--- src/rtl/dac_pkg.sv ---
// Shared definitions for the DAC write arbiter: FSM encoding, data width and
// the default abort limit.
package dac_pkg;

    localparam int DAC_W           = 12;
    localparam int DEFAULT_TIMEOUT = 1024;

    typedef enum logic [1:0] {
        IDLE      = 2'd0,
        ISSUE     = 2'd1,
        WAIT_DONE = 2'd2,
        GAP       = 2'd3
    } state_e;

endpackage

--- src/rtl/rr_picker.sv ---
// Combinational round-robin picker: first eligible bit strictly after rr_last,
// wrapping around, so rr_last itself has lowest priority.
module rr_picker #(
    parameter int N_REQ = 4,
    parameter int GW    = $clog2(N_REQ)
) (
    input  logic [N_REQ-1:0] eligible,
    input  logic [GW-1:0]    rr_last,
    output logic [GW-1:0]    winner,
    output logic             valid
);

    function automatic logic [GW-1:0] idx_at(input logic [GW-1:0] last, input int off);
        return GW'((int'(last) + off) % N_REQ);
    endfunction

    // Scan from the farthest offset down so the nearest eligible bit is written last.
    always_comb begin
        winner = '0;
        valid  = 1'b0;
        for (int off = N_REQ; off >= 1; off--) begin
            if (eligible[idx_at(rr_last, off)]) begin
                winner = idx_at(rr_last, off);
                valid  = 1'b1;
            end
        end
    end

endmodule

--- src/rtl/dac_write_arbiter.sv ---
// Round-robin arbiter sharing one serial DAC writer among N_REQ requesters:
// grants, strobes set, waits out busy, enforces a post-write gap and aborts on timeout.
module dac_write_arbiter
    import dac_pkg::*;
#(
    parameter int  N_REQ   = 4,
    parameter int  MIN_GAP = 0,
    parameter int  TIMEOUT = DEFAULT_TIMEOUT,
    localparam int GW      = $clog2(N_REQ)
) (
    input  logic                   clk,
    input  logic                   rst_n,
    input  logic [N_REQ-1:0]       req,
    input  logic [DAC_W*N_REQ-1:0] req_data,
    output logic [N_REQ-1:0]       ack,
    output logic [GW-1:0]          grant_id,
    output logic                   active,
    output logic                   err_timeout,
    input  logic                   clr_err,
    output logic                   dac_set,
    output logic [DAC_W-1:0]       dac_val,
    input  logic                   dac_busy
);

    localparam int TW   = $clog2(TIMEOUT + 1);
    localparam int GAPW = (MIN_GAP > 1) ? $clog2(MIN_GAP) : 1;

    state_e             state_q;
    logic [N_REQ-1:0]   ack_q;
    logic [GW-1:0]      grant_q;
    logic               active_q;
    logic               err_q;
    logic               set_q;
    logic [DAC_W-1:0]   val_q;
    logic [GW-1:0]      rr_last_q;
    logic [TW-1:0]      timer_q;
    logic [GAPW-1:0]    gap_q;

    logic [DAC_W-1:0]   slot [N_REQ];
    logic [N_REQ-1:0]   eligible;
    logic [GW-1:0]      pick_id;
    logic               pick_valid;
    logic               timer_expired;

    for (genvar gi = 0; gi < N_REQ; gi++) begin : g_slot
        assign slot[gi] = req_data[DAC_W*gi +: DAC_W];
    end

    // A requester seeing its ack this cycle must not win again immediately.
    assign eligible      = req & ~ack_q;
    assign timer_expired = ((state_q == ISSUE) || (state_q == WAIT_DONE)) &&
                           (timer_q == TW'(TIMEOUT - 1));

    rr_picker #(
        .N_REQ (N_REQ),
        .GW    (GW)
    ) u_picker (
        .eligible (eligible),
        .rr_last  (rr_last_q),
        .winner   (pick_id),
        .valid    (pick_valid)
    );

    always_ff @(posedge clk or negedge rst_n) begin
        if (!rst_n) begin
            state_q   <= IDLE;
            ack_q     <= '0;
            grant_q   <= '0;
            active_q  <= 1'b0;
            err_q     <= 1'b0;
            set_q     <= 1'b0;
            val_q     <= '0;
            rr_last_q <= GW'(N_REQ - 1);
            timer_q   <= '0;
            gap_q     <= '0;
        end else begin
            ack_q <= '0;
            if (clr_err) begin
                err_q <= 1'b0;
            end
            if (timer_expired) begin
                set_q          <= 1'b0;
                err_q          <= 1'b1;
                ack_q[grant_q] <= 1'b1;
                active_q       <= 1'b0;
                timer_q        <= '0;
                state_q        <= IDLE;
            end else begin
                case (state_q)
                    IDLE: begin
                        if (pick_valid && !dac_busy) begin
                            grant_q   <= pick_id;
                            val_q     <= slot[pick_id];
                            active_q  <= 1'b1;
                            set_q     <= 1'b1;
                            rr_last_q <= pick_id;
                            timer_q   <= '0;
                            state_q   <= ISSUE;
                        end
                    end
                    ISSUE: begin
                        if (dac_busy) begin
                            set_q   <= 1'b0;
                            timer_q <= '0;
                            state_q <= WAIT_DONE;
                        end else begin
                            timer_q <= timer_q + 1'b1;
                        end
                    end
                    WAIT_DONE: begin
                        if (!dac_busy) begin
                            ack_q[grant_q] <= 1'b1;
                            active_q       <= 1'b0;
                            timer_q        <= '0;
                            gap_q          <= '0;
                            state_q        <= (MIN_GAP > 0) ? GAP : IDLE;
                        end else begin
                            timer_q <= timer_q + 1'b1;
                        end
                    end
                    GAP: begin
                        if (gap_q == GAPW'(MIN_GAP - 1)) begin
                            state_q <= IDLE;
                        end else begin
                            gap_q <= gap_q + 1'b1;
                        end
                    end
                    default: state_q <= IDLE;
                endcase
            end
        end
    end

    assign ack         = ack_q;
    assign grant_id    = grant_q;
    assign active      = active_q;
    assign err_timeout = err_q;
    assign dac_set     = set_q;
    assign dac_val     = val_q;

endmodule

--- config.mk ---
export PLATFORM = ihp-sg13g2
export DESIGN_NAME = dac_write_arbiter
export DESIGN_NICKNAME = d
export VERILOG_FILES = /design/src/rtl/dac_pkg.sv /design/src/rtl/rr_picker.sv /design/src/rtl/dac_write_arbiter.sv
export SDC_FILE = /design/constraint.sdc
export NUM_CORES = 1
export LEC_CHECK = 0
export BUFFER_PORTS_ARGS = -buffer_cell sg13g2_buf_2
export CORE_MARGIN = 20
export CORE_UTILIZATION = 50
export CTS_CLUSTER_DIAMETER = 120
export CTS_CLUSTER_SIZE = 4
export DETAILED_ROUTE_END_ITERATION = 8
export PLACE_DENSITY = 0.81
export RECOVER_POWER = 25
export SYNTH_ARGS = -nofsm -noshare
export SYNTH_HDL_FRONTEND = slang
export SYNTH_SLANG_ARGS = --single-unit
--- constraint.sdc ---
create_clock -name clk -period 1.56 [get_ports clk]
set_input_delay 0.312 -clock clk [delete_from_list [all_inputs] [get_ports clk]]
set_output_delay 0.312 -clock clk [all_outputs]
set_load 0.1 [all_outputs]
# == Yosys cells after proc, flatten, opt, wreduce, memory -nomap -nowiden ==
# Index checks and enable logic that the tools add are counted.
# op_classes
muxes,46
bitwise_logic,4
reduce_logical,17
n_eq_ne,9
magnitude_cmp,7
addsub,6
# ops
cell,n
11-bit 2-to-1 mux,4
11-bit one-hot mux with 3 select lines,1
12-bit binary-select mux with 2-bit select,1
12-bit 2-to-1 mux,2
2-bit 2-to-1 mux,9
1-bit 2-to-1 mux,17
"2-bit by 3-bit less-than comparator with 1-bit output, second input constant",5
4-bit 2-to-1 mux,3
"3-bit != test, second input constant",4
3-bit AND reduction,4
"11-bit by 1-bit adder with 11-bit output, second input constant",1
"11-bit by 10-bit == test with 1-bit output, second input constant",1
1-bit binary-select mux with 2-bit select,4
2-bit one-hot mux with 4 select lines,1
1-bit one-hot mux with 2 select lines,3
3-bit nonzero test,2
"2-bit by 1-bit adder with 2-bit output, second input constant",2
"2-bit adder, second input constant",2
4-bit bitwise AND,1
"2-bit == test, second input constant",2
4-bit NOT,1
4-bit AND reduction,1
2-bit nonzero test,2
4-bit nonzero test,1
other kinds (13),15
# totals
out_inout_bits,21
inputBits,56
ff_bits,37

# == Longest topological paths before layout ==
# Gate-level depths: netlist (run 1).
# depth
depth_word,12
mapped_depth,8
mapped_depth_nobuf,6

# == Modules after synthesis ==
# From an unflattened synthesis (run 1), not the netlist that was laid out.
# hier_totals
hier_cells,194
hier_area_um2,3792.0
# modules_own_cells
module,cells_each,area_per_inst_um2,n_inst
dac_write_arbiter,179,3650.5,1
rr_picker,15,141.5,1

# == Worst setup path after synthesis (run 1) ==
# No wires, ideal clock.
# synth_path
path_type,register to register
from,register ack_q[0] (netlist: ack[0])
to,register val_q[10] (netlist: dac_val[10])
t_arrival_ns,1.337
path_buffers,2
required_ns,1.434
setup_ns,0.126
stages_incl_launch_ff,9
slack_ns,0.097
synth_period_minus_slack_ns,1.463
cell_sequence,dfrbpq_1 nor2b_1 o21ai_1 a21oi_1 nor2_1 buf_8 buf_16 mux4_1 mux2_1
# synth_between
elab_chain_cells,12
# synth_lines
element,line,rtl
"start, declared",dac_write_arbiter.sv:29,logic [N_REQ-1:0] ack_q;
"start signal, assigned",dac_write_arbiter.sv:67,ack_q <= '0;
"start signal, assigned",dac_write_arbiter.sv:77,ack_q <= '0;
"start signal, assigned by index",dac_write_arbiter.sv:84,ack_q[grant_q] <= 1'b1;
4-bit NOT *,dac_write_arbiter.sv:50,assign eligible = req & ~ack_q;
4-bit bitwise AND *,dac_write_arbiter.sv:50,
1-bit binary-select mux with 2-bit select,rr_picker.sv:22,"if (eligible[idx_at(rr_last, off)]) begin"
1-bit 2-to-1 mux (implied by the code),rr_picker.sv:22,
2-bit 2-to-1 mux (4 in series),rr_picker.sv:22,
2-bit NOT with 3-bit output (implied by the code),dac_write_arbiter.sv:93,val_q <= slot[pick_id];
12-bit binary-select mux with 2-bit select,dac_write_arbiter.sv:93,
12-bit 2-to-1 mux (implied by the code) (2 in series),dac_write_arbiter.sv:93,
"end signal, assigned",dac_write_arbiter.sv:93,
"end, declared",dac_write_arbiter.sv:34,logic [DAC_W-1:0] val_q;
# Every way passes the cells marked *; elsewhere a longest branch is shown, timed or not. The select of a mux whose other input is x is not followed.
# A chain may end at the register's enable or synchronous reset.

# == Final worst setup path (run 1) ==
# layout_path
from,register timer_q[0]
to,register ack_q[1] (netlist: ack[1])
# layout_between
elab_chain_cells,3
# layout_lines
element,line,rtl
"start, declared",dac_write_arbiter.sv:36,logic [TW-1:0] timer_q;
"start signal, assigned",dac_write_arbiter.sv:107,timer_q <= timer_q + 1'b1;
"start signal, assigned",dac_write_arbiter.sv:118,timer_q <= timer_q + 1'b1;
11-bit by 10-bit == test with 1-bit output,dac_write_arbiter.sv:52,(timer_q == TW'(TIMEOUT - 1));
1-bit logical AND,dac_write_arbiter.sv:51,assign timer_expired = ((state_q == ISSUE) || (state_q == WAIT_DONE)) &&
4-bit 2-to-1 mux,dac_write_arbiter.sv:81,if (timer_expired) begin
# Every way passes these cells.

==> results.md, run 1 <==
* Outcome: completed
* Post-CTS Hold Buffers at 0
* Worst Path Required at 1.63 ns
* Most Frequent Cell on Critical Path: and4_1
* Antenna-violating nets left at 0
* Final Hold Viols at 0
* CP max FO at 8
* H-tree depth at 3
* Synthesized instance count at 188
* Static Leak at 193 nW
* Number of global-route vias before repair at 1745
* Final Cycle Share at 0.862
* Seq. cell area at 1810 sq um
* GRT Overall Usage at 0.0675
* Crit path max-delay cell type: dfrbpq_1
* Seq cells post-synth at 37
* Setup Buffers After CTS at 0
* CP max stage delay at 0.26 ns
* Final-stage net count at 338
* Die Ht at 126 microns
* Drt via density at 6.00
* Max-fanout violation count at 0
* # rows at 22
* Skew-Pair Late Insertion Delay at 0.22 ns
* Area delta synth->final at 22.0%
* CORE AREA at 7150 sq um
* WL per Instance at 27.7 microns
* Clock skew at 0.00414 ns
* Initial Utilization at 0.520
* RSZ-0062 raised after global routing: no
* First-pass GRT wire length at 11800 microns
* Syn nets at 244
* Fin crit period at 1.34 ns
* Design Area, Final at 4530 sq um
* DRC viols at 0
* 1st-iter DRT viols at 81
* Max VDD drop at 5.47 mV
* Initial antenna violation count at 0
* Max Cap Violations at 0
* Total gr overflow at 0
* IO Port Bufs at 76
* Placed cell areas at 4390 sq um
* Gpl congestion at 0.521
* Crit-path cells: and4_1 > and4_1 > and2_1 > a22oi_1 > nor3_1
* Share of layout cells above drive strength 1 at 0.322
* Clock Sink Count at 37
* Fillers at 358
* Die span in x at 126 microns
* Drt total wl at 7830 microns
* Slew @ Worst Pin at 0.251 ns
* CTS tree: built
* Critical path launch point type: register
* Vias at 1699
* Total negative slack at 0 ns
* Area of the multi-input gates at 1700 sq um
* Most common cell after layout, fill and taps aside: buf_2
* Final setup viols at 0
* Distinct cells, synth at 27
* WP data arrival at 1.42 ns
* Largest net degree at the start of global routing at 9
* Critical Path Sink Type: register
* TritonCTS Buffers at 9
* ANT cells at 0
* Slew Limit Headroom at 0.900
* Synth warn at 1
* I/O pin cnt at 77
* Synthesized cell area at 3720 sq um
* Clk slew on worst S/H paths at 0.04 ns
* Clock Tree Buf Depth at 2
* CTS root buf: buf_4
* Post-DP HPWL at 6370 microns
* Synth Area per Inst at 19.8 sq um
* Max Slew Vio Count at 0
* Seq/Total Area, Yosys at 0.488
* Most frequent cells in the layout: 78 x buf_2, 37 x dfrbpq_1, 23 x o21ai_1
* Hold crit path type: in -> reg
* Full die area at 15900 sq um
* # resized after CTS at 0
* Initial DRT Pass Iterations at 4
* Max Fclk at 744 MHz
* Power per cell area at 903 nW/um^2
* WS Path Type: reg -> reg
* Tap cell count at 0
## cells by family after synthesis
group           Yosys count  synth area share
mux                      26             0.191
simple gates             65             0.149
xor+xnor                  1           0.00391
compound gates           43             0.114
flops                    37             0.488
buf+inv                  16            0.0537
## worst paths after layout
check	from	endpoint	slack (ns)	cells after the start
max	timer_q[0]$_DFFE_PN0P_	ack[1]$_DFF_PN0_	0.22	5
min	clr_err	err_timeout$_DFFE_PN0P_	0.28	3
max reg2reg	timer_q[0]$_DFFE_PN0P_	ack[1]$_DFF_PN0_	0.22	5
min reg2reg	timer_q[10]$_DFFE_PN0P_	timer_q[10]$_DFFE_PN0P_	0.28	2
max in group asynchronous	rst_n	timer_q[7]$_DFFE_PN0P_	0.92	2
min in group asynchronous	rst_n	ack[0]$_DFF_PN0_	0.34	1
## report_power, final
group	total, mW	internal [mW]	switching [mW]
Sequential	1.82	1.67	0.143
Combinational	1.84	0.682	1.16
Clock	0.431	0.217	0.214
## state kept, by name, summed over array words and instances (netlist names)
| register | count |
|---|---|
| gap_q | 1 |
| ack | 4 |
| grant_id | 2 |
| active | 1 |
| dac_val | 12 |
| timer_q | 11 |
| state_q | 2 |
| dac_set | 1 |
| rr_last_q | 2 |
| err_timeout | 1 |
## layout make-up
class	count	area share
flip-flops and latches	37	0.400
multi-input cells	135	0.376
clock buffers	9	0.0288
clock inverters	3	0.00360
repair buffers	91	0.182
inverters	8	0.00961
## critical path, delay by kind of cell, from the launching register on
family | cells | cell delay (ns)
AOI/OAI and AO/OA | 1 | 0.16
and+or+nand+nor | 4 | 0.78
DFF | 1 | 0.26
## metal layers
metal   GRT usage  up-vias  wire, microns
Metal5          0        -              0
Metal4          0        0             61
Metal3     0.0927       23           2930
Metal2      0.190      768           4840
Metal1          -      908              -
## Yosys cell counts
cell type  instances  area (sq um)
dfrbpq_1          37          1810
o21ai_1           23           209
nand2_1           18           131
mux2_1            14           254
nor2_1            14           102
mux4_1            12           457
a21oi_1           11          99.8
inv_1              8          43.5
and2_1             6          54.4
nor2b_1            6          54.4
nand2b_1           5          45.4
nand3_1            5          45.4
a21o_1             4          50.8
nor3_1             4          36.3
a221oi_1           3          43.5
buf_8              3          70.8
a22oi_1            2          21.7
and4_1             2          29.0
buf_2              2          18.1
nor2b_2            2          25.4
buf_1              1          7.26
buf_16             1          45.4
buf_4              1          14.5
nand4_1            1          10.9
nor4_1             1          10.9
or2_1              1          9.07
xor2_1             1          14.5
## metrics by stage
step | std cells | hold slack [ns] | utilization | setup slack [ns] | power (mW)
global route | 283 | 0.264 | 0.634 | 0.175 | 4.25
finish | 283 | 0.281 | 0.634 | 0.216 | 4.09
CTS | 283 | 0.272 | 0.635 | 0.240 | 4.12
floorplan | 188 | 0.253 | - | 0.0973 | 3.36
global placement | 271 | 0.264 | 0.614 | 0.102 | 3.65
detailed placement | 271 | 0.273 | 0.614 | 0.0822 | 3.68
No activity file was read; power rests on OpenSTA's default activity.
==> run 2, diff against run 1 <==
--- a/config.mk
+++ b/config.mk
@@ -5,13 +5,13 @@
 export SDC_FILE = /design/constraint.sdc
 export NUM_CORES = 1
 export LEC_CHECK = 0
-export BUFFER_PORTS_ARGS = -buffer_cell sg13g2_buf_2
 export CORE_MARGIN = 20
 export CORE_UTILIZATION = 50
 export CTS_CLUSTER_DIAMETER = 120
 export CTS_CLUSTER_SIZE = 4
 export DETAILED_ROUTE_END_ITERATION = 8
-export PLACE_DENSITY = 0.81
+export DONT_BUFFER_PORTS = 1
+export PLACE_DENSITY = 0.67
 export RECOVER_POWER = 25
 export SYNTH_ARGS = -nofsm -noshare
 export SYNTH_HDL_FRONTEND = slang
==> run 2 against run 1 <==
- worst setup slack better by 0.057 ns
- sequential power rose by 37%
- non-clock buffer count fell by 77
- wire length decreased by 12%
- critical path type unchanged
- critical endpoint is now ack[2]$_DFF_PN0_
==> results.md, run 2 (synthesis gave the netlist of run 1 again) <==
* Crit-path cells: and4_1 > and4_1 > and2_1 > a22oi_1 > nor3_1
* Most common cell after layout, fill and taps aside: dfrbpq_1
* Crit path max-delay cell type: dfrbpq_1
* Post-CTS Hold Buffers at 0
* Bufs and invs on worst path at 0
* CTS root buf: buf_4
* Die span in x at 126 microns
* Final Cycle Share at 0.825
* RSZ-0062 raised after global routing: no
* Slew @ Worst Pin at 0.506 ns
* Critical Path Sink Type: register
* Area of the multi-input gates at 1700 sq um
* CP max FO at 8
* First-pass GRT wire length at 10200 microns
* Fillers at 388
* Clock skew at 0.00313 ns
* Most frequent cells in the layout: 37 x dfrbpq_1, 23 x o21ai_1, 18 x nand2_1
* Die Ht at 126 microns
* Antenna-violating nets left at 0
* Clock Sink Count at 37
* Max Cap Violations at 0
* H-tree depth at 3
* Final WS setup at 0.273 ns
* Slew Limit Headroom at 0.798
* Share of layout cells above drive strength 1 at 0.0874
* Final setup viols at 0
* Max VDD drop at 6.76 mV
* Initial Utilization at 0.520
* Initial DRT Pass Iterations at 4
* Total negative slack at 0 ns
* Most Frequent Cell on Critical Path: and4_1
* Overall power at 3.90 mW
* FF-to-FF setup slack at 0.27 ns
* Initial antenna violation count at 0
* Outcome: completed
* Top delay family on crit path: simple AND/OR/NAND/NOR gates
* Fin crit period at 1.29 ns
* Hold crit path type: in -> async
* Drt total wl at 6870 microns
* Static Leak at 227 nW
* Final Hold Viols at 0
* # rows at 22
* CP max stage delay at 0.25 ns
* Power per cell area at 1010 nW/um^2
* CORE AREA at 7150 sq um
* Seq. cell area at 1810 sq um
* Tap cell count at 0
* Setup Buffers After CTS at 0
* Full die area at 15900 sq um
* Critical path launch point type: register
* Clock Tree Buf Depth at 2
* WP data arrival at 1.36 ns
* WL per Instance at 33.3 microns
* TritonCTS Buffers at 9
* GRT Overall Usage at 0.0607
* Number of global-route vias before repair at 1442
* Vias at 1443
* Max-fanout violation count at 0
* # resized after CTS at 0
* Max Fclk at 777 MHz
* Worst Path Required at 1.63 ns
* Area delta synth->final at 3.76%
* 1st-iter DRT viols at 110
* DRC viols at 0
* Final-stage net count at 261
* CTS tree: built
* Clk slew on worst S/H paths at 0.04 ns
* IO Port Bufs at 0
* Skew-Pair Late Insertion Delay at 0.22 ns
* Max Slew Vio Count at 0
* WS Path Type: reg -> reg
* Total gr overflow at 0
* ANT cells at 0
* Max FFs per register at 12
* Largest net degree at the start of global routing at 38
* I/O pin cnt at 77
* Gpl congestion at 0.565
* Place WS at 0.142 ns
* Post-DP HPWL at 5500 microns
* Drt via density at 7.00
run 2: path summary, 6_finish.rpt:
path,start,to,depth (start not counted)
setup / recovery,timer_q[0]$_DFFE_PN0P_,ack[2]$_DFF_PN0_,5
min in group clk,clr_err,err_timeout$_DFFE_PN0P_,2
hold / removal,rst_n,dac_val[10]$_DFFE_PN0P_,0
max in group asynchronous,rst_n,timer_q[9]$_DFFE_PN0P_,0
hold reg to reg,timer_q[10]$_DFFE_PN0P_,timer_q[10]$_DFFE_PN0P_,2
setup reg to reg,timer_q[0]$_DFFE_PN0P_,ack[2]$_DFF_PN0_,5
run 2: per-layer routing:
metal | vias up | share of wire | wire length [microns] | track usage
Metal5 | - | 0 | 0 | 0
Metal3 | 21 | 0.41 | 2810 | 0.0869
Metal2 | 668 | 0.57 | 3910 | 0.166
Metal1 | 754 | - | - | -
Metal4 | 0 | 0.022 | 150 | 0
run 2: metrics by stage:
step	utilization	std cells	hold slack [ns]	instance area, sq um
floorplan	-	188	0.253	3720
global placement	0.519	194	0.267	3710
detailed placement	0.519	194	0.271	3710
CTS	0.540	206	0.194	3860
global route	0.540	206	0.172	3860
finish	0.540	206	0.189	3860
run 2: cell type report:
type,instances,share of cell area
clock buffers,9,0.0339
flip-flops and latches,37,0.470
multi-input cells,135,0.442
inverters,8,0.0113
repair buffers,14,0.0386
clock inverters,3,0.00424
run 2: power by group:
part | switching, mW | internal [mW] | total, mW
combinational | 0.421 | 0.552 | 0.973
clock | 0.208 | 0.217 | 0.425
sequential | 0.827 | 1.68 | 2.50
total | 1.46 | 2.44 | 3.90
==> run 3, diff against run 2 <==
--- a/config.mk
+++ b/config.mk
@@ -11,7 +11,7 @@
 export CTS_CLUSTER_SIZE = 4
 export DETAILED_ROUTE_END_ITERATION = 8
 export DONT_BUFFER_PORTS = 1
-export PLACE_DENSITY = 0.67
+export PLACE_DENSITY = 0.7
 export RECOVER_POWER = 25
 export SYNTH_ARGS = -nofsm -noshare
 export SYNTH_HDL_FRONTEND = slang
==> constraint.sdc (replaced) <==
create_clock -name clk -period 1.1 [get_ports clk]
set_input_delay 0.22 -clock clk [delete_from_list [all_inputs] [get_ports clk]]
set_output_delay 0.22 -clock clk [all_outputs]
set_load 0.1 [all_outputs]
==> run 3 against run 2 <==
- the run now ends with negative setup slack unresolved
- first-iteration DRC count rose by 3.6%
- sequential power increased by 2%
- clock skew rose by 0.0026 ns
- worst setup slack worse by 0.32 ns
- cell area grew 17%
- global-route usage rose by 0.77 points
- sequential share of layout area decreased by 6.4 points
- clock power rose by 57%
==> results.md, run 3 (synthesis gave the netlist of run 1 again) <==
* Outcome: finished, violations left
* Failing checks: negative setup slack
* Slew @ Worst Pin at 0.245 ns
* TritonCTS Buffers at 9
* Slew Limit Headroom at 0.902
* Max Cap Violations at 0
* IO Port Bufs at 0
* Die span in x at 126 microns
* CP max FO at 8
* Tap cell count at 0
* Max Slew Vio Count at 0
* Initial antenna violation count at 0
* Crit path max-delay cell type: dfrbpq_2
* Placed cells at 230
* Share of layout cells above drive strength 1 at 0.278
* CTS root buf: buf_4
* Max VDD drop at 9.64 mV
* Area delta synth->final at 21.0%
* WS Path Type: reg -> reg
* Worst Path Required at 1.20 ns
* Drt via density at 6.75
* Clk slew on worst S/H paths at 0.04 ns
* DRC viols at 0
* Die Ht at 126 microns
* Critical Path Sink Type: register
* Antenna-violating nets left at 0
* H-tree depth at 3
* WP data arrival at 1.25 ns
* Hold crit path type: in -> async
* Final Hold Viols at 0
* Static Leak at 197 nW
* Vias at 1721
* First-pass GRT wire length at 11800 microns
* CORE AREA at 7150 sq um
* Skew-Pair Late Insertion Delay at 0.22 ns
* Crit-path cells: nor2b_2 > a221oi_1 > o21ai_1 > buf_8 > buf_16 > mux4_1 > mux2_1
* Total negative slack at -0.393 ns
* Top delay family on crit path: compound AO/OA/AOI/OAI gates
* CP max stage delay at 0.20 ns
* Bufs and invs on worst path at 2
* Largest net degree at the start of global routing at 38
* Final-stage net count at 306
* Most frequent cells in the layout: 29 x dfrbpq_1, 28 x buf_1, 23 x o21ai_1
* Gpl congestion at 0.578
* Fin crit period at 1.15 ns
* Most common cell after layout, fill and taps aside: dfrbpq_1
* CTS tree: built
* Max Fclk at 869 MHz
* Critical path launch point type: register
* RSZ-0062 raised after global routing: yes
* Seq. cell area at 1830 sq um
* 1st-iter DRT viols at 114
* Drt total wl at 7960 microns
* Overall power at 6.10 mW
* Clock Sink Count at 37
* # rows at 22
* Area of the multi-input gates at 1780 sq um
* Total gr overflow at 0
* Final setup viols at 13
* Post-DP HPWL at 6080 microns
* Final Cycle Share at 1.05
* I/O pin cnt at 77
* WL per Instance at 31.2 microns
* Clock skew at 0.00569 ns
* Initial DRT Pass Iterations at 4
* Post-CTS Hold Buffers at 0
* Max-fanout violation count at 0
* Full die area at 15900 sq um
* Clock Tree Buf Depth at 2
* Fillers at 355
* Final WS setup at -0.0508 ns
* ANT cells at 0
* Number of global-route vias before repair at 1714
* Post-Route Utilization at 0.630
* Initial Utilization at 0.520
* Non-filler cells, final at 255
* GRT Overall Usage at 0.0684
* Power per cell area at 1360 nW/um^2
* Max FFs per register at 12
run 3: final cells by class:
type | count | share of cell area
timing repair buffer | 59 | 0.150
sequential | 37 | 0.406
clock inverter | 3 | 0.00363
multi-input combinational | 135 | 0.395
clock buffer | 13 | 0.0355
inverter | 8 | 0.00968
run 3: per-stage QoR:
stage	instance area (sq um)	worst slack (ns)	hold WS (ns)
3_5_place_dp	4130	-0.112	0.270
6_report	4500	-0.0508	0.0981
5_1_grt	4500	-0.109	0.0833
3_3_place_gp	4130	-0.0699	0.263
4_1_cts	4340	-0.0380	0.101
2_1_floorplan	3740	-0.191	0.253
run 3: worst register-to-register path, delay by kind of cell (launching register included):
kind | cells | stage delay (ns)
buffers and inverters | 2 | 0.21
DFF | 1 | 0.20
muxes | 2 | 0.23
and+or+nand+nor | 1 | 0.11
AOI/OAI and AO/OA | 2 | 0.29
run 3: path summary, 6_finish.rpt:
check,from,end,slack [ns],depth (start not counted)
worst max-delay path,ack[1]$_DFF_PN0_,dac_val[3]$_DFFE_PN0P_,-0.05,7
worst min-delay path,rst_n,dac_val[9]$_DFFE_PN0P_,0.1,0
worst max register to register,ack[1]$_DFF_PN0_,dac_val[3]$_DFFE_PN0P_,-0.05,7
worst min register to register,timer_q[10]$_DFFE_PN0P_,timer_q[10]$_DFFE_PN0P_,0.28,2
max in group asynchronous,rst_n,dac_val[2]$_DFFE_PN0P_,0.97,0
min in group clk,clr_err,err_timeout$_DFFE_PN0P_,0.13,2
run 3: timing repair:
item | 4_1_cts | 5_1_grt
setup buffers | 2 | 7
pin swaps | 2 | 11
endpoints found under the setup margin | 24 | 29
cloned | 0 | 0
resized for setup | 4 | 18
run 3: per-layer routing:
metal	up-vias	track usage	wire (microns)
Metal5	-	0	0
Metal4	0	0.000901	220
Metal3	48	0.0912	3050
Metal2	817	0.196	4690
Metal1	856	-	-
run 3: report_power, final:
part	internal, mW	switching [mW]
combinational	1.15	1.74
clock	0.349	0.319
sequential	2.38	0.162
